The PDK used here is ASAP7 with modified .lib files: the timing, capacitance and power values were changed, while the .lef, .gds and wire RC files are unchanged. All results below are for the modified .lib, and differ from what the original PDK gives.

**config.mk**
```make
export PLATFORM = asap7
export DESIGN_NAME = seq_fir_filter_flat
export DESIGN_NICKNAME = d
export VERILOG_FILES = /design/src/rtl/seq_fir_filter_pkg.sv /design/src/rtl/seq_fir_filter_if.sv /design/src/rtl/seq_fir_filter_mac_unit.sv /design/src/rtl/seq_fir_filter.sv /design/src/flat_wrapper.sv
export SDC_FILE = /design/constraint.sdc
export NUM_CORES = 1
export LEC_CHECK = 0
export ABC_CLOCK_PERIOD_IN_PS = 2480
export BUFFER_PORTS_ARGS = -buffer_cell BUFx2_ASAP7_75t_R
export CORE_MARGIN = 1.2
export CORE_UTILIZATION = 45
export CORNER = WC
export DETAILED_ROUTE_END_ITERATION = 8
export GPL_TIMING_DRIVEN = 0
export PLACE_DENSITY = 0.65
export SYNTH_ARGS = -nofsm -noshare
export SYNTH_HDL_FRONTEND = slang
export SYNTH_HIERARCHICAL = 1
export SYNTH_MINIMUM_KEEP_SIZE = 0
export SYNTH_SLANG_ARGS = --single-unit
export WC_NLDM_LIB_FILES = /design/modified/asap7sc7p5t_AO_RVT_SS_nldm_211120.lib /design/modified/asap7sc7p5t_INVBUF_RVT_SS_nldm_220122.lib /design/modified/asap7sc7p5t_OA_RVT_SS_nldm_211120.lib /design/modified/asap7sc7p5t_SIMPLE_RVT_SS_nldm_211120.lib /design/modified/asap7sc7p5t_SEQ_RVT_SS_nldm_220123.lib
```
**constraint.sdc**
```tcl
# times in ps, capacitances in fF
create_clock -name clk -period 2480 [get_ports clk]
set_input_delay 124 -clock clk [delete_from_list [all_inputs] [get_ports clk]]
set_output_delay 124 -clock clk [all_outputs]
set_load 5 [all_outputs]
```
**src/rtl/seq_fir_filter_pkg.sv**
```systemverilog
// Shared types for the sequential FIR filter: controller states and accumulator sizing.
package seq_fir_filter_pkg;

  typedef enum logic [1:0] {
    IDLE,
    MAC,
    OUT
  } fir_state_t;

  // Worst-case sum of TAPS full-scale products fits without wrap.
  function automatic int fir_acc_width(input int n, input int taps);
    return 2 * n + $clog2(taps);
  endfunction

endpackage

```
**src/rtl/seq_fir_filter_if.sv**
```systemverilog
// Sample/coefficient/result bundle of the sequential FIR filter.
interface seq_fir_filter_if #(
  parameter int N    = 16,
  parameter int TAPS = 8
);
  localparam int AW = $clog2(TAPS);

  logic                 in_valid;
  logic                 in_ready;
  logic signed [N-1:0]  x_in;
  logic                 coef_we;
  logic [AW-1:0]        coef_addr;
  logic signed [N-1:0]  coef_data;
  logic                 out_valid;
  logic signed [N-1:0]  y_out;
  logic                 sat;

  modport master (
    output in_valid, x_in, coef_we, coef_addr, coef_data,
    input  in_ready, out_valid, y_out, sat
  );

  modport slave (
    input  in_valid, x_in, coef_we, coef_addr, coef_data,
    output in_ready, out_valid, y_out, sat
  );

endinterface

```
**src/rtl/seq_fir_filter_mac_unit.sv**
```systemverilog
// Single multiplier/accumulator for the FIR taps plus final shift and wrap/clamp.
// Clamping is enabled by defining FIR_SATURATE_EN; otherwise the result wraps.
module fir_mac_unit
  import seq_fir_filter_pkg::*;
#(
  parameter int N     = 16,
  parameter int TAPS  = 8,
  parameter int SHIFT = 4
) (
  input  logic                clk,
  input  logic                rst,
  input  logic                clr,
  input  logic                en,
  input  logic signed [N-1:0] h_tap,
  input  logic signed [N-1:0] x_tap,
  output logic signed [N-1:0] y_res,
  output logic                sat_res
);
  localparam int ACC_W = fir_acc_width(N, TAPS);

  logic signed [2*N-1:0]   prod_p0;
  logic signed [ACC_W-1:0] prod_ext_p0;
  logic signed [ACC_W-1:0] acc_nxt_p0;
  logic signed [ACC_W-1:0] acc_p1;

`ifdef FIR_SATURATE_EN
  // Arithmetic shift (truncating toward -inf), then clamp to the N-bit range.
  function automatic logic [N:0] shape_res(input logic signed [ACC_W-1:0] v);
    logic signed [ACC_W-1:0] sh;
    sh = v >>> SHIFT;
    if (sh[ACC_W-1:N-1] == {(ACC_W-N+1){sh[ACC_W-1]}})
      return {1'b0, sh[N-1:0]};
    else if (sh[ACC_W-1])
      return {1'b1, 1'b1, {(N-1){1'b0}}};
    else
      return {1'b1, 1'b0, {(N-1){1'b1}}};
  endfunction
`else
  // Low N bits of the shifted accumulator, no clamp.
  function automatic logic [N:0] shape_res(input logic [N-1:0] v);
    return {1'b0, v};
  endfunction
`endif

  // Stage p0: product of the current tap, sign-extended into the accumulator
  assign prod_p0     = h_tap * x_tap;
  assign prod_ext_p0 = {{(ACC_W-2*N){prod_p0[2*N-1]}}, prod_p0};
  assign acc_nxt_p0  = acc_p1 + prod_ext_p0;

`ifdef FIR_SATURATE_EN
  assign {sat_res, y_res} = shape_res(acc_nxt_p0);
`else
  assign {sat_res, y_res} = shape_res(acc_nxt_p0[SHIFT +: N]);
`endif

  // Stage p1: running sum
  always_ff @(posedge clk) begin
    if (rst || clr)
      acc_p1 <= '0;
    else if (en)
      acc_p1 <= acc_nxt_p0;
  end

endmodule

```
**src/rtl/seq_fir_filter.sv**
```systemverilog
// Sequential FIR filter: one tap per cycle through a shared MAC, IDLE/MAC/OUT controller.
// Define FIR_SATURATE_EN to clamp results (sat flag); default build wraps.
module seq_fir_filter
  import seq_fir_filter_pkg::*;
#(
  parameter int N     = 16,
  parameter int TAPS  = 8,
  parameter int SHIFT = 4
) (
  input logic              clk,
  input logic              rst,
  seq_fir_filter_if.slave  bus
);
  localparam int AW    = $clog2(TAPS);
  localparam int DEPTH = 1 << AW;

  fir_state_t          state, state_nxt;
  logic [AW-1:0]       cnt;
  logic signed [N-1:0] x_dl [TAPS];
  // Coefficient store is padded to the address space so every address is writable.
  logic signed [N-1:0] coef [DEPTH];
  logic signed [N-1:0] y_q;
  logic                sat_q;
  logic signed [N-1:0] y_res;
  logic                sat_res;
  logic                accept;
  logic                last_tap;

  assign bus.in_ready  = (state == IDLE) && !rst;
  assign bus.out_valid = (state == OUT) && !rst;
  assign bus.y_out     = y_q;
  assign bus.sat       = sat_q;

  assign accept   = bus.in_valid && bus.in_ready;
  assign last_tap = (state == MAC) && (cnt == AW'(TAPS - 1));

  always_ff @(posedge clk) begin
    if (rst)
      state <= IDLE;
    else
      state <= state_nxt;
  end

  always_comb begin
    state_nxt = state;
    case (state)
      IDLE:    if (accept)   state_nxt = MAC;
      MAC:     if (last_tap) state_nxt = OUT;
      OUT:                   state_nxt = IDLE;
      default:               state_nxt = IDLE;
    endcase
  end

  always_ff @(posedge clk) begin
    if (rst) begin
      for (int k = 0; k < TAPS; k++) x_dl[k] <= '0;
      for (int k = 0; k < DEPTH; k++) coef[k] <= '0;
      cnt   <= '0;
      y_q   <= '0;
      sat_q <= 1'b0;
    end else begin
      if (state == IDLE && bus.coef_we)
        coef[bus.coef_addr] <= bus.coef_data;
      if (accept) begin
        x_dl[0] <= bus.x_in;
        for (int k = 1; k < TAPS; k++) x_dl[k] <= x_dl[k-1];
        cnt <= '0;
      end else if (state == MAC) begin
        cnt <= cnt + AW'(1);
      end
      // Final tap's product is folded in combinationally so y_out is ready in OUT.
      if (last_tap) begin
        y_q   <= y_res;
        sat_q <= sat_res;
      end
    end
  end

  fir_mac_unit #(
    .N     (N),
    .TAPS  (TAPS),
    .SHIFT (SHIFT)
  ) u_mac (
    .clk     (clk),
    .rst     (rst),
    .clr     (accept),
    .en      (state == MAC),
    .h_tap   (coef[cnt]),
    .x_tap   (x_dl[cnt]),
    .y_res   (y_res),
    .sat_res (sat_res)
  );

endmodule

```
**src/flat_wrapper.sv**
```systemverilog
// flat-port wrapper written by rule: the top's interface ports become plain ports
module seq_fir_filter_flat import seq_fir_filter_pkg::*;
#(
  parameter int N     = 16,
  parameter int TAPS  = 8,
  parameter int SHIFT = 4
)
  (clk, rst, bus_in_valid, bus_x_in, bus_coef_we, bus_coef_addr, bus_coef_data, bus_in_ready, bus_out_valid, bus_y_out, bus_sat);
  seq_fir_filter_if #(.N(N), .TAPS(TAPS)) bus_i ();
  input logic clk;
  input logic rst;
  input wire logic [$bits(bus_i.in_valid)-1:0] bus_in_valid;
  input wire logic [$bits(bus_i.x_in)-1:0] bus_x_in;
  input wire logic [$bits(bus_i.coef_we)-1:0] bus_coef_we;
  input wire logic [$bits(bus_i.coef_addr)-1:0] bus_coef_addr;
  input wire logic [$bits(bus_i.coef_data)-1:0] bus_coef_data;
  output wire logic [$bits(bus_i.in_ready)-1:0] bus_in_ready;
  output wire logic [$bits(bus_i.out_valid)-1:0] bus_out_valid;
  output wire logic [$bits(bus_i.y_out)-1:0] bus_y_out;
  output wire logic [$bits(bus_i.sat)-1:0] bus_sat;
  assign bus_i.in_valid = bus_in_valid;
  assign bus_i.x_in = bus_x_in;
  assign bus_i.coef_we = bus_coef_we;
  assign bus_i.coef_addr = bus_coef_addr;
  assign bus_i.coef_data = bus_coef_data;
  assign bus_in_ready = bus_i.in_ready;
  assign bus_out_valid = bus_i.out_valid;
  assign bus_y_out = bus_i.y_out;
  assign bus_sat = bus_i.sat;
  seq_fir_filter #(.N(N), .TAPS(TAPS), .SHIFT(SHIFT)) u_core (.clk(clk), .rst(rst), .bus(bus_i));
endmodule
```
**asap7_excerpts/config.mk**
```make
# From asap7/config.mk (excerpt)
# A value set with ?= is a default, which the design's own settings replace.
export DONT_USE_CELLS          = *x1p*_ASAP7* *xp*_ASAP7*
export DONT_USE_CELLS          += SDF* ICG*
export IO_PLACER_H             ?= M4
export IO_PLACER_V             ?= M5
export MIN_ROUTING_LAYER       ?= M2
export MIN_CLK_ROUTING_LAYER   ?= M4
export MAX_ROUTING_LAYER       ?= M7
```
**asap7_excerpts/tech.lef**
```lef
# From asap7/lef/asap7_tech_1x_201209.lef (excerpt)
LAYER M2
  TYPE ROUTING ;
  DIRECTION HORIZONTAL ;
  WIDTH 0.018 ;
  PITCH 0.045 0.036 ;
END M2
LAYER M3
  TYPE ROUTING ;
  DIRECTION VERTICAL ;
  PITCH 0.036 ;
  WIDTH 0.018 ;
END M3
LAYER M4
  TYPE ROUTING ;
  DIRECTION HORIZONTAL ;
  PITCH 0.048 ;
  WIDTH 0.024 ;
END M4
LAYER M5
  TYPE ROUTING ;
  DIRECTION VERTICAL ;
  PITCH 0.048 ;
  WIDTH 0.024 ;
END M5
LAYER M6
  TYPE ROUTING ;
  DIRECTION HORIZONTAL ;
  PITCH 0.064 ;
  WIDTH 0.032 ;
END M6
LAYER M7
  TYPE ROUTING ;
  DIRECTION VERTICAL ;
  PITCH 0.064 ;
  WIDTH 0.032 ;
  TYPE ROUTING ;
  DIRECTION VERTICAL ;
END M7
# From asap7/lef/asap7sc7p5t_28_R_1x_220121a.lef (excerpt)
SITE asap7sc7p5t
  CLASS CORE ;
  SIZE 0.054 BY 0.270 ;
END asap7sc7p5t
```
**asap7_excerpts/setRC.tcl**
```tcl
# From asap7/setRC.tcl (excerpt)
# kohm/um and fF/um, for estimates until the routed wires are extracted.
set_layer_rc -layer M2 -resistance 4.62311E-02 -capacitance 1.84542E-01
set_layer_rc -layer M3 -resistance 3.63251E-02 -capacitance 1.53955E-01
set_layer_rc -layer M4 -resistance 2.03083E-02 -capacitance 1.89434E-01
set_layer_rc -layer M5 -resistance 1.93005E-02 -capacitance 1.71593E-01
set_layer_rc -layer M6 -resistance 1.18619E-02 -capacitance 1.76146E-01
set_layer_rc -layer M7 -resistance 1.25311E-02 -capacitance 1.47030E-01
set_wire_rc -signal -resistance 3.23151E-02 -capacitance 1.73323E-01
set_wire_rc -clock -resistance 5.13971E-02 -capacitance 1.44549E-01
```
**asap7_excerpts/modified/cells.lib**
```liberty
/* modified .lib: these are not the original PDK's values */
/* An excerpt, not the whole library; the values are the modified ones that the flow read. It holds,
   for a selection of cell families, the type with the most instances after synthesis (run 1). It
   also covers part of the worst setup path after layout (run 1). Delay tables are given for some
   arcs of that path, cut to the rows and columns near its slews and loads. Where several tables fit
   an arc's edges, the slowest sets its delay; tables that set no delay on this path are left out.
   The other tables are samples, cut to their first index points. All files have the units and
   conditions of the first. Other cells, attributes and tables are omitted. */
/* /design/modified/asap7sc7p5t_AO_RVT_SS_nldm_211120.lib (modified) */
library (asap7sc7p5t_AO_RVT_SS_nldm_211120) {
  delay_model : table_lookup;
  capacitive_load_unit (1,ff);
  leakage_power_unit : "1pW";
  time_unit : "1ps";
  voltage_unit : "1V";
  input_threshold_pct_fall : 50;
  input_threshold_pct_rise : 50;
  nom_voltage : 0.63;
  output_threshold_pct_fall : 50;
  output_threshold_pct_rise : 50;
  slew_lower_threshold_pct_fall : 10;
  slew_lower_threshold_pct_rise : 10;
  slew_upper_threshold_pct_fall : 90;
  slew_upper_threshold_pct_rise : 90;
  lu_table_template (delay_template_7x7_x1) {
    variable_1 : input_net_transition;
    variable_2 : total_output_net_capacitance;
  }
  cell (AO21x1_ASAP7_75t_R) {
    area : 0.08748;
    leakage_power () {
      value : 909.475;
    }
    pin (Y) {
      direction : output;
      function : "(A1 * A2) + (B)";
      max_capacitance : 46.08;
      timing () {
        related_pin : "A1";
        timing_sense : positive_unate;
        timing_type : combinational;
        cell_rise (delay_template_7x7_x1) {
          index_1 ("5, 10");
          index_2 ("0.72, 1.44");
          values ( \
            "26.9834, 32.7253", \
            "28.3643, 34.1096" \
          );
        }
      }
    }
    pin (A1) {
      direction : input;
      capacitance : 0.355009;
    }
    pin (A2) {
      direction : input;
      capacitance : 0.364494;
    }
    pin (B) {
      direction : input;
      capacitance : 0.365107;
    }
  }
}
/* /design/modified/asap7sc7p5t_INVBUF_RVT_SS_nldm_220122.lib (modified) */
library (asap7sc7p5t_INVBUF_RVT_SS_nldm_211120) {
  lu_table_template (delay_template_7x7_x1) {
    variable_1 : input_net_transition;
    variable_2 : total_output_net_capacitance;
  }
  power_lut_template (power_template_7x7_x1) {
    variable_1 : input_transition_time;
    variable_2 : total_output_net_capacitance;
  }
  cell (BUFx2_ASAP7_75t_R) {
    area : 0.0729;
    leakage_power () {
      value : 1471;
    }
    pin (Y) {
      direction : output;
      function : "A";
      max_capacitance : 92.16;
      timing () {
        related_pin : "A";
        timing_sense : positive_unate;
        timing_type : combinational;
        cell_rise (delay_template_7x7_x1) {
          index_1 ("10, 20");
          index_2 ("1.44, 2.88");
          values ( \
            "35.5107, 42.6946", \
            "40.361, 47.48" \
          );
        }
      }
      internal_power () {
        related_pin : "A";
        rise_power (power_template_7x7_x1) {
          index_1 ("5, 10");
          index_2 ("1.44, 2.88");
          values ( \
            "0.176645, 0.184691", \
            "0.174203, 0.181979" \
          );
        }
      }
    }
    pin (A) {
      direction : input;
      capacitance : 0.46598;
    }
  }
  cell (INVx1_ASAP7_75t_R) {
    area : 0.04374;
    leakage_power () {
      value : 360.651;
    }
    pin (Y) {
      direction : output;
      function : "!A";
      max_capacitance : 46.08;
    }
    pin (A) {
      direction : input;
      capacitance : 0.399349;
    }
  }
  cell (INVx2_ASAP7_75t_R) {
    area : 0.05832;
    pin (Y) {
      direction : output;
      function : "!A";
      max_capacitance : 92.16;
      timing () {
        related_pin : "A";
        timing_sense : negative_unate;
        timing_type : combinational;
        cell_rise (delay_template_7x7_x1) {
          index_1 ("20, 40, 80, 160");
          index_2 ("1.44, 2.88, 5.76");
          values ( \
            "16.0173, 21.5215, 31.8223", \
            "21.2052, 28.9076, 40.1426", \
            "28.0134, 38.6844, 54.5046", \
            "36.6687, 51.1921, 73.2096" \
          );
        }
      }
    }
    pin (A) {
      direction : input;
      capacitance : 0.765458;
    }
  }
}
/* /design/modified/asap7sc7p5t_OA_RVT_SS_nldm_211120.lib (modified) */
library (asap7sc7p5t_OA_RVT_SS_nldm_211120) {
  lu_table_template (delay_template_7x7_x1) {
    variable_1 : input_net_transition;
    variable_2 : total_output_net_capacitance;
  }
  cell (OA211x2_ASAP7_75t_R) {
    area : 0.11664;
    leakage_power () {
      value : 2110.04;
    }
    pin (Y) {
      direction : output;
      function : "(A1 * B * C) + (A2 * B * C)";
      max_capacitance : 92.16;
    }
    pin (A1) {
      direction : input;
      capacitance : 0.37559;
    }
    pin (A2) {
      direction : input;
      capacitance : 0.399564;
    }
    pin (B) {
      direction : input;
      capacitance : 0.302902;
    }
    pin (C) {
      direction : input;
      capacitance : 0.311379;
    }
  }
  cell (OA21x2_ASAP7_75t_R) {
    area : 0.10206;
    pin (Y) {
      direction : output;
      function : "(A1 * B) + (A2 * B)";
      max_capacitance : 92.16;
      timing () {
        related_pin : "B";
        timing_sense : positive_unate;
        timing_type : combinational;
        when : "(A1 * !A2)";
        cell_fall (delay_template_7x7_x1) {
          index_1 ("20, 40");
          index_2 ("1.44, 2.88");
          values ( \
            "56.5075, 64.8608", \
            "69.412, 77.8445" \
          );
        }
      }
    }
    pin (A1) {
      direction : input;
      capacitance : 0.425794;
    }
    pin (A2) {
      direction : input;
      capacitance : 0.450627;
    }
    pin (B) {
      direction : input;
      capacitance : 0.441235;
    }
  }
}
/* /design/modified/asap7sc7p5t_SIMPLE_RVT_SS_nldm_211120.lib (modified) */
library (asap7sc7p5t_SIMPLE_RVT_SS_nldm_211120) {
  lu_table_template (delay_template_7x7_x1) {
    variable_1 : input_net_transition;
    variable_2 : total_output_net_capacitance;
  }
  power_lut_template (power_template_7x7_x1) {
    variable_1 : input_transition_time;
    variable_2 : total_output_net_capacitance;
  }
  cell (AND2x2_ASAP7_75t_R) {
    area : 0.08748;
    leakage_power () {
      value : 1242.15;
    }
    pin (Y) {
      direction : output;
      function : "(A * B)";
      max_capacitance : 92.16;
      timing () {
        related_pin : "A";
        timing_sense : positive_unate;
        timing_type : combinational;
        cell_rise (delay_template_7x7_x1) {
          index_1 ("5, 10, 20");
          index_2 ("1.44, 2.88, 5.76");
          values ( \
            "28.8982, 34.6926, 44.8984", \
            "30.3545, 36.146, 46.3589", \
            "33.0297, 38.8032, 49.0129" \
          );
        }
      }
    }
    pin (A) {
      direction : input;
      capacitance : 0.313247;
    }
    pin (B) {
      direction : input;
      capacitance : 0.343272;
    }
  }
  cell (FAx1_ASAP7_75t_R) {
    area : 0.20412;
    leakage_power () {
      value : 1465.78;
    }
    pin (CON) {
      direction : output;
      function : "(!A * !B) + (!A * !CI) + (!B * !CI)";
      max_capacitance : 46.08;
      internal_power () {
        related_pin : "CI";
        when : "(!A * B)";
        rise_power (power_template_7x7_x1) {
          index_1 ("5, 10");
          index_2 ("0.72, 1.44");
          values ( \
            "0.193557, 0.194246", \
            "0.192377, 0.193567" \
          );
        }
      }
    }
    pin (SN) {
      direction : output;
      function : "(A * B * !CI) + (A * !B * CI) + (!A * B * CI) + (!A * !B * !CI)";
      max_capacitance : 46.08;
      timing () {
        related_pin : "A";
        timing_sense : non_unate;
        timing_type : combinational;
        cell_fall (delay_template_7x7_x1) {
          index_1 ("10, 20, 40");
          index_2 ("0.72, 1.44, 2.88");
          values ( \
            "100.6, 137.988, 212.194", \
            "105.639, 143.145, 217.527", \
            "114.347, 152.057, 226.464" \
          );
        }
      }
    }
    pin (A) {
      direction : input;
      capacitance : 1.58053;
    }
    pin (B) {
      direction : input;
      capacitance : 1.72938;
    }
    pin (CI) {
      direction : input;
      capacitance : 1.31233;
    }
  }
  cell (NAND2x1_ASAP7_75t_R) {
    area : 0.08748;
    leakage_power () {
      value : 550.746;
    }
    pin (Y) {
      direction : output;
      function : "(!A) + (!B)";
      max_capacitance : 46.08;
      timing () {
        related_pin : "A";
        timing_sense : negative_unate;
        timing_type : combinational;
        cell_rise (delay_template_7x7_x1) {
          index_1 ("5, 10, 20");
          index_2 ("0.72, 1.44, 2.88");
          values ( \
            "24.003, 31.614, 46.5153", \
            "26.6395, 34.3159, 49.279", \
            "32.3123, 39.9421, 54.9057" \
          );
        }
      }
    }
    pin (A) {
      direction : input;
      capacitance : 0.721421;
    }
    pin (B) {
      direction : input;
      capacitance : 0.721066;
    }
  }
  cell (NOR2x1_ASAP7_75t_R) {
    area : 0.08748;
    leakage_power () {
      value : 825.043;
    }
    pin (Y) {
      direction : output;
      function : "(!A * !B)";
      max_capacitance : 46.08;
      timing () {
        related_pin : "B";
        timing_sense : negative_unate;
        timing_type : combinational;
        cell_fall (delay_template_7x7_x1) {
          index_1 ("20, 40");
          index_2 ("1.44, 2.88");
          values ( \
            "30.464, 41.7251", \
            "40.7667, 53.6089" \
          );
        }
      }
    }
    pin (A) {
      direction : input;
      capacitance : 0.968411;
    }
    pin (B) {
      direction : input;
      capacitance : 0.984324;
    }
  }
  cell (OR3x1_ASAP7_75t_R) {
    area : 0.08748;
    leakage_power () {
      value : 624.905;
    }
    pin (Y) {
      direction : output;
      function : "(A) + (B) + (C)";
      max_capacitance : 46.08;
    }
    pin (A) {
      direction : input;
      capacitance : 0.384425;
    }
    pin (B) {
      direction : input;
      capacitance : 0.357632;
    }
    pin (C) {
      direction : input;
      capacitance : 0.357997;
    }
  }
  cell (OR4x1_ASAP7_75t_R) {
    area : 0.10206;
    pin (Y) {
      direction : output;
      function : "(A) + (B) + (C) + (D)";
      max_capacitance : 46.08;
      timing () {
        related_pin : "C";
        timing_sense : positive_unate;
        timing_type : combinational;
        cell_fall (delay_template_7x7_x1) {
          index_1 ("20, 40");
          index_2 ("1.44, 2.88");
          values ( \
            "90.3606, 104.397", \
            "95.1591, 109.213" \
          );
        }
      }
    }
    pin (A) {
      direction : input;
      capacitance : 0.387792;
    }
    pin (B) {
      direction : input;
      capacitance : 0.356916;
    }
    pin (C) {
      direction : input;
      capacitance : 0.354097;
    }
    pin (D) {
      direction : input;
      capacitance : 0.367462;
    }
  }
  cell (TIELOx1_ASAP7_75t_R) {
    area : 0.04374;
    leakage_power () {
      value : 1.07254;
    }
    pin (L) {
      direction : output;
      function : "0";
    }
  }
  cell (XNOR2x2_ASAP7_75t_R) {
    area : 0.16038;
    leakage_power () {
      value : 1672.78;
    }
    pin (Y) {
      direction : output;
      function : "(A * B) + (!A * !B)";
      max_capacitance : 92.16;
      timing () {
        related_pin : "B";
        timing_sense : negative_unate;
        timing_type : combinational;
        when : "!A";
        cell_rise (delay_template_7x7_x1) {
          index_1 ("10, 20");
          index_2 ("1.44, 2.88, 5.76");
          values ( \
            "56.5259, 63.2822, 75.6955", \
            "60.3474, 67.0933, 79.5361" \
          );
        }
      }
    }
    pin (A) {
      direction : input;
      capacitance : 0.667621;
    }
    pin (B) {
      direction : input;
      capacitance : 0.635505;
    }
  }
}
/* /design/modified/asap7sc7p5t_SEQ_RVT_SS_nldm_220123.lib (modified) */
library (asap7sc7p5t_SEQ_RVT_SS_nldm_220123) {
  lu_table_template (delay_template_7x7) {
    variable_1 : input_net_transition;
    variable_2 : total_output_net_capacitance;
  }
  power_lut_template (passive_power_template_7x1) {
    variable_1 : input_transition_time;
  }
  cell (DFFHQNx1_ASAP7_75t_R) {
    area : 0.2916;
    leakage_power () {
      value : 1951.91;
    }
    pin (QN) {
      direction : output;
      function : "IQN";
      max_capacitance : 46.08;
      timing () {
        related_pin : "CLK";
        timing_sense : non_unate;
        timing_type : rising_edge;
        cell_fall (delay_template_7x7) {
          index_1 ("20, 40");
          index_2 ("2.88, 5.76, 11.52");
          values ( \
            "150.344, 180.256, 229.145", \
            "161.068, 190.986, 239.962" \
          );
        }
      }
    }
    pin (CLK) {
      direction : input;
      capacitance : 0.401974;
      internal_power () {
        when : "(!D * !QN)";
        fall_power (passive_power_template_7x1) {
          index_1 ("5, 10");
          values ( \
            "0.401659, 0.399787" \
          );
        }
      }
    }
    pin (D) {
      direction : input;
      capacitance : 0.472253;
    }
    ff (IQN,IQNN) {
      clocked_on : "CLK";
      next_state : "!D";
    }
  }
}
```
(results with the modified .lib)
# ---- Word level (Yosys, flattened, before mapping)
# Memories as Yosys holds them, arrays and structs flattened. A register that Yosys moved wholly into a read port is not among the register bits.
# Cells that the tools add are included.
# Widths: inputs -> output; s select.
dict set report word_totals {
  memories 2
  mem_bits_rw 256
  output_inout_bits 19
  input_bits 39
  wordCells 59
  register_bits 56
}
# name words width read_ports rd_ports_with_merged_regs write_ports line_no
set memory_table {}
lappend memory_table {u_core.coef 8 16 1 1 8 seq_fir_filter.sv:21} ;# logic signed [N-1:0] coef [DEPTH];
lappend memory_table {u_core.x_dl 8 16 8 1 8 seq_fir_filter.sv:19} ;# logic signed [N-1:0] x_dl [TAPS];
dict set report op_classes {
  n_reduce_logical 11
  addsub 2
  eq_ne 5
  n_bitwise 8
  n_mul 1
  mux 26
}
# cell n
set ops {}
lappend ops {{$mux 16} 9}
lappend ops {{$add 35x32->35} 1}
lappend ops {{$mul 16x16->32} 1}
lappend ops {{$reduce_or 16->1} 1}
lappend ops {{$mux 3} 5}
lappend ops {{$mux 1} 9}
lappend ops {{$or 1x1->1} 8}
lappend ops {{$logic_and 1x1->1} 5}
lappend ops {{$mux 2} 2}
lappend ops {{$pmux 2 s2} 1}
lappend ops {{$add 3x1->3 const B} 1}
lappend ops {{$eq 3x3->1 const B} 1}
lappend ops {{$eq 2x1->1 const B} 1}
lappend ops {{$eq 2x2->1 const B} 1}
lappend ops {{$logic_not 2->1} 1}
lappend ops {{$ne 2x1->1 const B} 1}
lappend ops {{$ne 2x2->1 const B} 1}
lappend ops {{$reduce_and 2->1} 1}
lappend ops {{$reduce_or 2->1} 1}
lappend ops {{$logic_not 1->1} 1}
lappend ops {{$logic_or 1x1->1} 1}

# ---- Logic depth before layout (Yosys ltp)
# Gate-level depths: netlist (run 1).
dict set report depth {
  depth_word 7
  ltp_mapped 34
  depth_no_buf 27
}

# ---- Hierarchy
# The synthesis (run 1) kept the hierarchy.
# mod n_inst cells_per_inst area_per_inst_um2 seq_area_each_um2
set modules_own_cells {}
lappend modules_own_cells {seq_fir_filter 1 1721 211.629 81.940}
lappend modules_own_cells {fir_mac_unit 1 1003 108.708 5.832}

# ---- Least setup slack after synthesis (run 1)
# Ideal clock, no wire load.
dict set report synth_path {
  kind {reg-to-reg}
  startpoint {reg with a tool-made name}
  endpoint {reg u_core.y_q[15] (netlist: u_core/bus.y_out[15])}
  t_arrival_ps 2420.1
  t_required_ps 2435.5
  synth_period_minus_slack_ps 2464.5
  stages_incl_launch_ff 29
  path_slack_ps 15.5
  path_buffers 8
  setup_time_ps 44.5
  path_cell_list {DFFHQNx1 BUFx3 BUFx6f NAND2x1 OA211x2 OR4x1 BUFx2 BUFx2 BUFx2 NAND2x1 FAx1 FAx1 NOR2x1 FAx1 INVx1 FAx1 INVx1 FAx1 OR2x2 OA211x2 AOI21x1 OA21x2 OA211x2 OA21x2 OR2x2 BUFx2 BUFx2 OA211x2 BUFx3}
}
# item line_no
set synth_lines {}
lappend synth_lines {{end signal: assignment} seq_fir_filter.sv:73} ;# y_q <= y_res;
lappend synth_lines {{end: declaration} seq_fir_filter.sv:22} ;# logic signed [N-1:0] y_q;

# ---- Cells and area after synthesis (run 1), for the excerpt's cell types
# lib_cell n area_um2
set synth_cells_by_type {}
lappend synth_cells_by_type {INVx1 383 16.752}
lappend synth_cells_by_type {BUFx2 358 26.098}
lappend synth_cells_by_type {DFFHQNx1 301 87.772}
lappend synth_cells_by_type {NAND2x1 228 19.945}
lappend synth_cells_by_type {OA211x2 162 18.896}
lappend synth_cells_by_type {FAx1 149 30.414}
lappend synth_cells_by_type {AND2x2 141 12.335}
lappend synth_cells_by_type {AO21x1 140 12.247}
lappend synth_cells_by_type {NOR2x1 131 11.460}
lappend synth_cells_by_type {OR3x1 121 10.585}
lappend synth_cells_by_type {XNOR2x2 66 10.585}
lappend synth_cells_by_type {OR4x1 34 3.470}
lappend synth_cells_by_type {OA21x2 29 2.960}
lappend synth_cells_by_type {INVx2 2 0.117}
lappend synth_cells_by_type {TIELOx1 1 0.044}
lappend synth_cells_by_type {{types not in the excerpt (22)} 478 56.658}
lappend synth_cells_by_type {{all cells} 2724 320.337}

# ---- Slew, load and delay along the final worst setup path (run 1)
# With extracted wires. A load is pins plus wire; the timer also models wire resistance, so a delay can differ from the table's value at that load.
dict set report layout_path_start {
  kind {reg-to-reg}
  launch_clock_arrival_ps 177.5
}
# lib_cell arc edge_in_out input_wire_delay_ps input_slew_ps fanout load_fF arc_delay_ps out_arrival_ps
set layout_arcs {}
lappend layout_arcs {DFFHQNx1 {CLK -> QN} {rise -> fall} 0.0 29.8 3 3.03 156.9 334.5}
lappend layout_arcs {INVx2 {A -> Y} {fall -> rise} 0.7 89.4 2 1.40 28.7 363.8}
lappend layout_arcs {NOR2x1 {B -> Y} {rise -> fall} 0.1 35.4 3 1.95 42.7 406.6}
lappend layout_arcs {BUFx3 {A -> Y} {fall -> fall} 0.2 51.0 4 2.96 58.7 465.5}
lappend layout_arcs {BUFx2 {A -> Y} {fall -> fall} 0.2 25.2 10 5.77 63.5 529.2}
lappend layout_arcs {OA211x2 {B -> Y} {fall -> fall} 0.3 49.9 1 0.66 120.9 650.4}
lappend layout_arcs {OR4x1 {C -> Y} {fall -> fall} 0.0 37.6 1 2.42 103.8 754.2}
lappend layout_arcs {BUFx2 {A -> Y} {fall -> fall} 0.9 56.8 4 2.46 64.8 819.8}
lappend layout_arcs {INVx2 {A -> Y} {fall -> rise} 0.2 28.8 3 4.29 29.6 849.6}
lappend layout_arcs {OR2x2 {B -> Y} {rise -> rise} 0.5 42.0 1 0.49 48.4 898.5}
lappend layout_arcs {BUFx2 {A -> Y} {rise -> rise} 0.0 19.5 1 1.90 42.3 940.8}
lappend layout_arcs {FAx1 {A -> SN} {rise -> fall} 0.3 27.1 1 1.47 147.6 1088.7}
lappend layout_arcs {{[... 10 more ...]} - - - - - - - -}
lappend layout_arcs {XOR2x2 {B -> Y} {fall -> rise} 0.1 68.5 1 1.21 85.1 2024.9}
lappend layout_arcs {XNOR2x2 {A -> Y} {rise -> fall} 0.2 27.3 1 0.63 71.0 2096.1}
lappend layout_arcs {XNOR2x2 {B -> Y} {fall -> rise} 0.0 18.9 1 0.75 56.7 2152.9}
lappend layout_arcs {XNOR2x2 {B -> Y} {rise -> fall} 0.1 19.8 1 0.78 68.8 2221.7}
lappend layout_arcs {XNOR2x2 {B -> Y} {fall -> rise} 0.1 19.7 1 0.98 58.1 2279.9}
lappend layout_arcs {XNOR2x2 {B -> Y} {rise -> fall} 0.1 20.9 2 3.10 80.3 2360.3}
lappend layout_arcs {OA21x2 {B -> Y} {fall -> fall} 0.9 35.9 2 1.19 65.3 2426.5}
lappend layout_arcs {OR2x2 {A -> Y} {fall -> fall} 0.1 35.4 1 1.00 57.8 2484.4}
lappend layout_arcs {BUFx2 {A -> Y} {fall -> fall} 0.1 23.0 1 0.58 42.2 2526.7}
lappend layout_arcs {BUFx2 {A -> Y} {fall -> fall} 0.1 14.5 1 0.62 38.3 2565.0}
lappend layout_arcs {OA211x2 {A1 -> Y} {fall -> fall} 0.1 14.6 1 0.71 89.1 2654.2}
lappend layout_arcs {BUFx3 {A -> Y} {fall -> fall} 0.1 38.2 1 0.52 46.3 2700.5}
dict set report layout_path_end {
  t_arrival_ps 2700.6
  t_required_ps 2644.5
  path_slack_ps -56.1
}

(results with the modified .lib)
==> run summary, run 1 <==
Status = finished with violations
Failing checks = setup timing
CP max FO = 10
Final core utilization = 0.493
Total gr overflow = 0
#FFs+latches synth = 301
Antenna cells = 0
Pre-Repair DR Iteration Count = 4
PortBufs = 57
Setup crit end kind = flop
Synth unique cells = 37
Number of core rows = 98
Final period utilization = 1.02
Synth warn = 34
Worst endpoint required time = 2644 ps
HPWL Detailed = 6160 um
CTS buffer count = 19
Simple-gate share of the synthesized area = 0.225
Skew-Pair Late Insertion Delay = 179 ps
CP startpoint kind = flop
H-tree depth = 1
XOR/XNOR Fraction of Synth Area = 0.0536
Commonest non-fill, non-tap cell in the layout = INVx1
Die Span X = 29.1 um
DR vias = 22,750
Vias in the first global route = 21,017
Fmax achieved = 394 MHz
Clock buffer depth = 3
Clock transition at path regs = 30 ps
DIE AREA = 846 um^2
First-pass GRT wire length = 11,700 um
Pleak = 3310 nW
Headroom to the max-slew limit = 0.209
Crit-path slowest cell = FAx1
MaxCap Viol Count = 0
Starting Density = 0.455
Per-cell routed wire length = 2.47 um
Ports = 58
Final routed DRC violation total = 0
Final Power = 538 uW
Layout area overhead = 8.45%
Synth Net Count = 2,912
Routability congestion estimate = 0.587
Peak supply drop = 1.70 mV
Compound-Gate Fraction of Synth Area = 0.186
Gr usage total = 0.107
Syn Inst Count = 2,724
Worst slew pin tran = 253 ps
CTS Sinks = 301
Layout cell share with drive strength beyond 1 = 0.371
Period minus WS final = 2536 ps
Final #Nets = 3,053
RSZ-0062 raised after global routing = true
DRT Wirelength = 7720 um
Iter 0 DRT Violations = 415
Largest family of logic cells by synthesized area = simple AND/OR/NAND/NOR gates
Worst Path Arrival = 2701 ps
DIE HEIGHT = 29.1 um
Power density over cell area = 1550 nW/um^2
Setup-failing EPs final = 1
CP Class = reg -> reg
Hold Crit Class = in -> reg
Final hold violations = 0
Most frequent CP cell = FAx1
Antenna Nets Post-Route = 0
Hold slack = 10.8 ps
Root buffer cell = BUFx8
Mapped cell area = 320 um^2
Core box area = 704 um^2
Worst clock skew = 16.7 ps
Mean post-synth cell area = 0.118 um^2
Vias per inst = 7.28
Setup WS pre-CTS = -317 ps
Most frequent cells in the layout = 386 x INVx1, 383 x BUFx2, 301 x DFFHQNx1
Ys async rst share = 0
Fill cells = 3,736
Seq/Total Area, Yosys = 0.274
Largest net degree at the start of global routing = 22
Slew Limit Fails = 0
Slowest stage delay, CP = 221 ps
Fraction of the mapped netlist area in adder cells = 0.102
Final worst slack = -56.1 ps
Primary FF master, synth = DFFHQNx1
CTS tree = built
## final cells by class
cell class / instances / area [um^2] / share of cell area
clock buffer: 21 / 6.53 / 0.0188
sequential: 301 / 87.8 / 0.253
clock inverter: 13 / 1.12 / 0.00323
inverter: 385 / 16.9 / 0.0486
tie: 1 / 0.0437 / 0.000126
timing repair buffer: 136 / 11.1 / 0.0319
tap: 246 / 7.17 / 0.0206
multi-input combinational: 1614 / 183 / 0.525
buffer: 407 / 34.2 / 0.0986
## where the power goes
part           internal, mW  total (mW)  switching [mW]
logic                 0.193       0.329           0.133
clock network        0.0592      0.0978          0.0384
registers             0.107       0.111         0.00395
## repair_timing
action,CTS,global route
setup buffers,38,26
setup endpoints to repair,24,13
pin swaps,31,65
resized for setup,27,55
gates cloned,4,0
endpoints found under the hold margin,1,7
hold buffers,1,7
## synth_stat cells, types with 2 or more instances
cell / n / area share
AOI21x1: 16 / 0.0058
INVx2: 2 / 0.00036
AND5x1: 2 / 0.00073
AO22x1: 3 / 0.0012
AOI211x1: 34 / 0.019
BUFx12f: 10 / 0.0082
OA211x2: 162 / 0.059
AO221x1: 4 / 0.0018
MAJx2: 17 / 0.0070
OR2x2: 17 / 0.0046
INVx1: 383 / 0.052
AND4x1: 13 / 0.0041
OR3x1: 121 / 0.033
XNOR2x2: 66 / 0.033
OA21x2: 29 / 0.0092
FAx1: 149 / 0.095
BUFx2: 358 / 0.081
OAI21x1: 135 / 0.049
NOR2x1: 131 / 0.036
OR4x1: 34 / 0.011
BUFx3: 44 / 0.012
NAND2x1: 228 / 0.062
XOR2x2: 40 / 0.020
AO21x1: 140 / 0.038
AND3x1: 124 / 0.034
OA31x2: 2 / 0.0014
BUFx6f: 10 / 0.0046
DFFHQNx1: 301 / 0.27
AND2x2: 141 / 0.039
## state kept, by name, summed over array words and instances (netlist names), named ones only
register	cells
u_core/cnt	3
u_core/bus.y_out	16
u_core/u_mac/acc_p1	20
u_core/coef	128
u_core/bus.sat	1
u_core/state	2
u_core/x_dl	128
## kinds of logic after synthesis
family / count (synthesis)
AOI/OAI and AO/OA: 528
xor gates and xnor gates: 107
adders and majority gates: 166
buffers and inverters: 808
DFF: 301
other: 1
and+or+nand+nor: 813
## worst paths after layout
check | from | endpoint | slack [ps] | depth (start not counted)
setup / recovery | flop | u_core/bus.y_out[15] | -56 | 30
hold / removal | bus_x_in[0] | u_core/x_dl[0][0] | 11 | 2
setup reg to reg | flop | u_core/bus.y_out[15] | -56 | 30
hold reg to reg | u_core/x_dl[5][5] | u_core/x_dl[6][5] | 128 | 1
## metal layers
layer  part of all wire  wire (um)  GRT usage
M2                 0.38       2940      0.254
M3                 0.52       4000      0.235
M4                0.082        635     0.0133
M5                0.017        135     0.0135
M6              0.00039          3          0
M7                    0          0          0
## worst max-delay path, delay by kind of cell (launching register included)
kind | cells | cell delay [ps]
DFF | 1 | 157
xor gates and xnor gates | 6 | 420
buffers and inverters | 11 | 503
AOI/OAI and AO/OA | 3 | 275
adders and majority gates | 6 | 909
and+or+nand+nor | 4 | 253
## stage by stage
step	TNS (ps)	instances	instance area, um^2
after floorplan	0	2724	320
after global placement	-3010	3027	332
after detailed placement	-3420	3030	332
after CTS	-93.7	3103	344
after global routing	-209	3124	347
final	-56.1	3124	347
Power figures use the tool's default switching activity.
==> run 2: changes to the inputs <==
--- a/config.mk
+++ b/config.mk
@@ -7,12 +7,15 @@
 export LEC_CHECK = 0
 export ABC_CLOCK_PERIOD_IN_PS = 2480
 export BUFFER_PORTS_ARGS = -buffer_cell BUFx2_ASAP7_75t_R
+export CELL_PAD_IN_SITES_DETAIL_PLACEMENT = 1
+export CELL_PAD_IN_SITES_GLOBAL_PLACEMENT = 1
 export CORE_MARGIN = 1.2
 export CORE_UTILIZATION = 45
 export CORNER = WC
+export CTS_CLUSTER_SIZE = 20
 export DETAILED_ROUTE_END_ITERATION = 8
 export GPL_TIMING_DRIVEN = 0
-export PLACE_DENSITY = 0.65
+export PLACE_DENSITY_LB_ADDON = 0.1
 export SYNTH_ARGS = -nofsm -noshare
 export SYNTH_HDL_FRONTEND = slang
 export SYNTH_HIERARCHICAL = 1
(results with the modified .lib)
==> run 2 against run 1 <==
Net effect: the flow now finishes without violations; sequential share of layout area decreased by 0.26 points; design area increased by 1.1%; fmax increased by 5.6%.
==> run summary, run 2 (synthesis gave the netlist of run 1 again) <==
Setup-failing EPs final = 0
Buf/Inv on CP = 15
Status = finished, final reports clean
H-tree depth = 1
Setup crit end kind = flop
Die Span X = 29.1 um
Worst Path Arrival = 2571 ps
DRT Wirelength = 8940 um
Final #Nets = 3,057
Largest net degree at the start of global routing = 21
DR vias = 23,143
Starting Density = 0.455
M4 Wirelength = 590 um
Placed cells = 3,031
Fill cells = 5,005
M3 wire length = 4710 um
Gr usage total = 0.124
Layout cell share with drive strength beyond 1 = 0.376
Post-route insts no fill = 3,128
Critical path capture point = u_core/bus.y_out[14]
Headroom to the max-slew limit = 0.116
Clock transition at path regs = 34 ps
Per-cell routed wire length = 2.86 um
Total gr overflow = 0
Worst endpoint required time = 2648 ps
Final core utilization = 0.498
Vias per inst = 7.40
Fmax achieved = 416 MHz
CTS tree = built
CP startpoint kind = flop
Reg-to-reg endpoint = u_core/bus.y_out[14]
Commonest non-fill, non-tap cell in the layout = INVx1
Power density over cell area = 1540 nW/um^2
Core box area = 704 um^2
DIE HEIGHT = 29.1 um
R2R depth = 33
Clock buffer depth = 3
Antenna Nets Post-Route = 0
Internal reg-to-reg setup slack = 78 ps
Ports = 58
Final hold violations = 0
Skew-Pair Late Insertion Delay = 187 ps
MaxCap Viol Count = 0
Slew Limit Fails = 0
CP max FO = 10
Final TNS setup = 0 ps
Slowest stage delay, CP = 171 ps
Period minus WS final = 2402 ps
Worst slew pin tran = 283 ps
DRT M2 WL = 3490 um
Antenna cells = 0
PortBufs = 57
Most frequent cells in the layout = 383 x INVx1, 359 x BUFx2, 301 x DFFHQNx1
Final routed DRC violation total = 0
CTS buffer count = 21
Pre-Repair DR Iteration Count = 5
Crit-path slowest cell = FAx1
CTS Sinks = 301
Number of core rows = 98
Levels on crit path = 33
Layout area overhead = 9.60%
Worst clock skew = 19.8 ps
Root buffer cell = BUFx8
Top Registers = u_core/coef (128), u_core/x_dl (128), u_core/u_mac/acc_p1 (20)
First-pass GRT wire length = 13,100 um
DIE AREA = 846 um^2
Vias in the first global route = 22,285
CP Class = reg -> reg
HPWL Detailed = 6950 um
Peak supply drop = 2.42 mV
Hold slack = 16.5 ps
Hold Crit Class = in -> reg
Final period utilization = 0.969
Most frequent CP cell = BUFx3
Iter 0 DRT Violations = 430
Cell family with most CP delay = buffers and inverters
Pleak = 3390 nW
Routability congestion estimate = 0.602
[run 2: per-stage QoR]
| step | setup slack [ps] | power (mW) | instance area [um^2] |
|---|---|---|---|
| 2_1_floorplan | 15.5 | 0.364 | 320 |
| 3_3_place_gp | -308 | 0.408 | 332 |
| 6_report | 77.7 | 0.539 | 351 |
| 5_1_grt | -4.19 | 0.558 | 351 |
| 3_5_place_dp | -335 | 0.415 | 332 |
| 4_1_cts | 18.1 | 0.533 | 348 |
[run 2: cell type report]
class,count,area [um^2],area share
Multi-Input combinational cell,1614,183,0.521
Clock inverter,15,1.92,0.00548
Buffer,393,35.3,0.100
Tie cell,1,0.0437,0.000125
Timing Repair Buffer,152,12.8,0.0364
Inverter,385,16.9,0.0481
Tap cell,246,7.17,0.0204
Sequential cell,301,87.8,0.250
Clock buffer,21,6.30,0.0179
[run 2: how the worst min path moves through the flow]
stage,startpoint,end,slack (ps),cells past startpoint
final,bus_x_in[15],u_core/x_dl[0][15],16,2
after floorplan,u_core/x_dl[5][0],u_core/x_dl[6][0],127,1
after CTS,bus_in_valid,u_core/state[0],11,3
after detailed placement,u_core/x_dl[5][4],u_core/x_dl[6][4],132,1
after global placement,u_core/x_dl[5][0],u_core/x_dl[6][0],130,1
after global routing,bus_x_in[15],u_core/x_dl[0][15],7,2
[run 2: power breakdown]
part	internal (mW)	switching (mW)
clock network	0.0582	0.0416
registers	0.107	0.00415
logic	0.188	0.137
total	0.353	0.183
[run 2: what timing repair did]
action | in CTS | in global routing
hold buffers | 15 | 0
gates cloned | 4 | 0
pin swaps | 84 | 72
endpoints found under the hold margin | 15 | 0
endpoints found under the setup margin | 24 | 4
resized for setup | 124 | 30
setup buffers | 52 | 20
[run 2: metal layers]
layer	up-vias	global-route usage	share of wire
M1	8474	-	-
M2	13532	0.283	0.39
M3	1022	0.278	0.53
M4	115	0.0178	0.066
M5	0	0.0166	0.018
M6	0	0	0
M7	-	0	0
==> run 3: changes to the inputs <==
--- a/config.mk
+++ b/config.mk
@@ -12,6 +12,7 @@
 export CORE_MARGIN = 1.2
 export CORE_UTILIZATION = 45
 export CORNER = WC
+export CTS_BUF_LIST = BUFx2_ASAP7_75t_R BUFx4_ASAP7_75t_R BUFx8_ASAP7_75t_R
 export CTS_CLUSTER_SIZE = 20
 export DETAILED_ROUTE_END_ITERATION = 8
 export GPL_TIMING_DRIVEN = 0
(results with the modified .lib)
==> run 3 against run 2 <==
Net effect: total power is 1.4% higher; largest power group unchanged; via count is 0.77% higher; combinational power hardly changed; sequential share of layout area is 0.066 points lower; core utilization is 0.13 points higher; die area stayed put; register-to-register slack worse by 3 ps; non-clock buffer count is 1 lower; fmax is 0.14% lower; final cell count is 1.3% higher.
==> run summary, run 3 (synthesis gave the netlist of run 1 again) <==
Status = finished, final reports clean
Commonest non-fill, non-tap cell in the layout = INVx1
Root buffer cell = BUFx8
Skew-Pair Late Insertion Delay = 174 ps
Worst clock skew = 13.8 ps
Grt peak-use layer = M2
Worst Path Arrival = 2562 ps
MaxCap Viol Count = 0
Clock buffer depth = 3
Die Span X = 29.1 um
Headroom to the max-slew limit = 0.327
CP Class = reg -> reg
M3 GRT Util = 0.274
M2 Use GR = 0.283
Clock transition at path regs = 29 ps
Pleak = 3380 nW
Fill cells = 5,053
Layout area overhead = 9.89%
Per-cell routed wire length = 2.83 um
Vias per inst = 7.36
Largest net degree at the start of global routing = 15
Number of core rows = 98
Worst slew pin tran = 215 ps
HPWL Detailed = 6950 um
Fmax achieved = 416 MHz
Register Area = 87.8 um^2
Crit-path slowest cell = FAx1
Final routed DRC violation total = 0
H-tree depth = 2
Period minus WS final = 2406 ps
Multi-input gate area = 183 um^2
Final worst slack = 74.3 ps
Vias in the first global route = 22,412
Most frequent CP cell = FAx1
Final hold violations = 0
DRT Wirelength = 8970 um
Setup WS pre-CTS = -335 ps
Setup-failing EPs final = 0
Most frequent cells in the layout = 400 x INVx1, 354 x BUFx2, 301 x DFFHQNx1
DIE HEIGHT = 29.1 um
Peak supply drop = 2.45 mV
Power density over cell area = 1550 nW/um^2
Routability congestion estimate = 0.602
RSZ-0062 raised after global routing = true
Hold slack = 17.9 ps
CTS tree = built
Final #Nets = 3,078
CTS buffer count = 43
Routing usage on M4 = 0.0216
CTS Sinks = 301
Top Registers = u_core/coef (128), u_core/x_dl (128), u_core/u_mac/acc_p1 (20)
Ports = 58
Slew Limit Fails = 0
Antenna Nets Post-Route = 0
Total gr overflow = 0
Setup crit end kind = flop
Core box area = 704 um^2
First-pass GRT wire length = 13,100 um
CP startpoint kind = flop
Worst endpoint required time = 2636 ps
Pre-Repair DR Iteration Count = 6
Starting Density = 0.455
DIE AREA = 846 um^2
Antenna cells = 0
Layout cell share with drive strength beyond 1 = 0.380
Slowest stage delay, CP = 208 ps
Final period utilization = 0.970
Hold Crit Class = in -> reg
Iter 0 DRT Violations = 387
CP max FO = 10
PortBufs = 57
Internal reg-to-reg setup slack = 74 ps
Gr usage total = 0.124
DR vias = 23,321
## run 3: cell type report
cell class | count | area share
Timing Repair Buffer | 150 | 0.0360
Tie cell | 1 | 0.000124
Multi-Input combinational cell | 1614 | 0.520
Buffer | 394 | 0.0980
Sequential cell | 301 | 0.249
Inverter | 385 | 0.0480
Clock inverter | 36 | 0.00650
Clock buffer | 43 | 0.0214
Tap cell | 246 | 0.0204
## run 3: timing repair
item / 4_1_cts / 5_1_grt
setup buffers: 47 / 38
pin swaps: 73 / 86
gates resized for setup: 71 / 61
hold buffers: 0 / 1
cloned: 2 / 1
setup endpoints to repair: 24 / 6
hold endpoints to repair: 0 / 1
## run 3: final timing paths
kind,from,cells after the start,end
worst max-delay path,flop,25,u_core/bus.y_out[15]
worst min-delay path,bus_x_in[12],2,u_core/x_dl[0][12]
worst max register to register,flop,25,u_core/bus.y_out[15]
worst min register to register,u_core/x_dl[1][15],1,u_core/x_dl[2][15]
## run 3: stage by stage
stage	util	power, mW	area [um^2]	instances	TNS, ps
floorplan	-	0.364	320	2724	0
global placement	0.471	0.408	332	3027	-2487
detailed placement	0.471	0.415	332	3031	-3323
CTS	0.492	0.536	346	3136	0
global route	0.500	0.565	352	3170	-8.28
finish	0.500	0.546	352	3170	0
## run 3: per-layer routing
layer  vias up  wire (um)
M1        8535          -
M2       13608       3520
M3        1044       4690
M4         134        593
M5           0        169
M6           0          0
M7           -          0
## run 3: power breakdown
| part | switching, mW | internal [mW] |
|---|---|---|
| combinational | 0.137 | 0.189 |
| clock | 0.0421 | 0.0631 |
| sequential | 0.00418 | 0.107 |
## run 3: critical path: cells and delay by family (launching register included)
family / cells / cell delay (ps)
buf+inv: 6 / 334
compound gates: 3 / 284
xor+xnor: 6 / 419
fa+ha+maj: 6 / 925
flops: 1 / 156
simple gates: 4 / 263
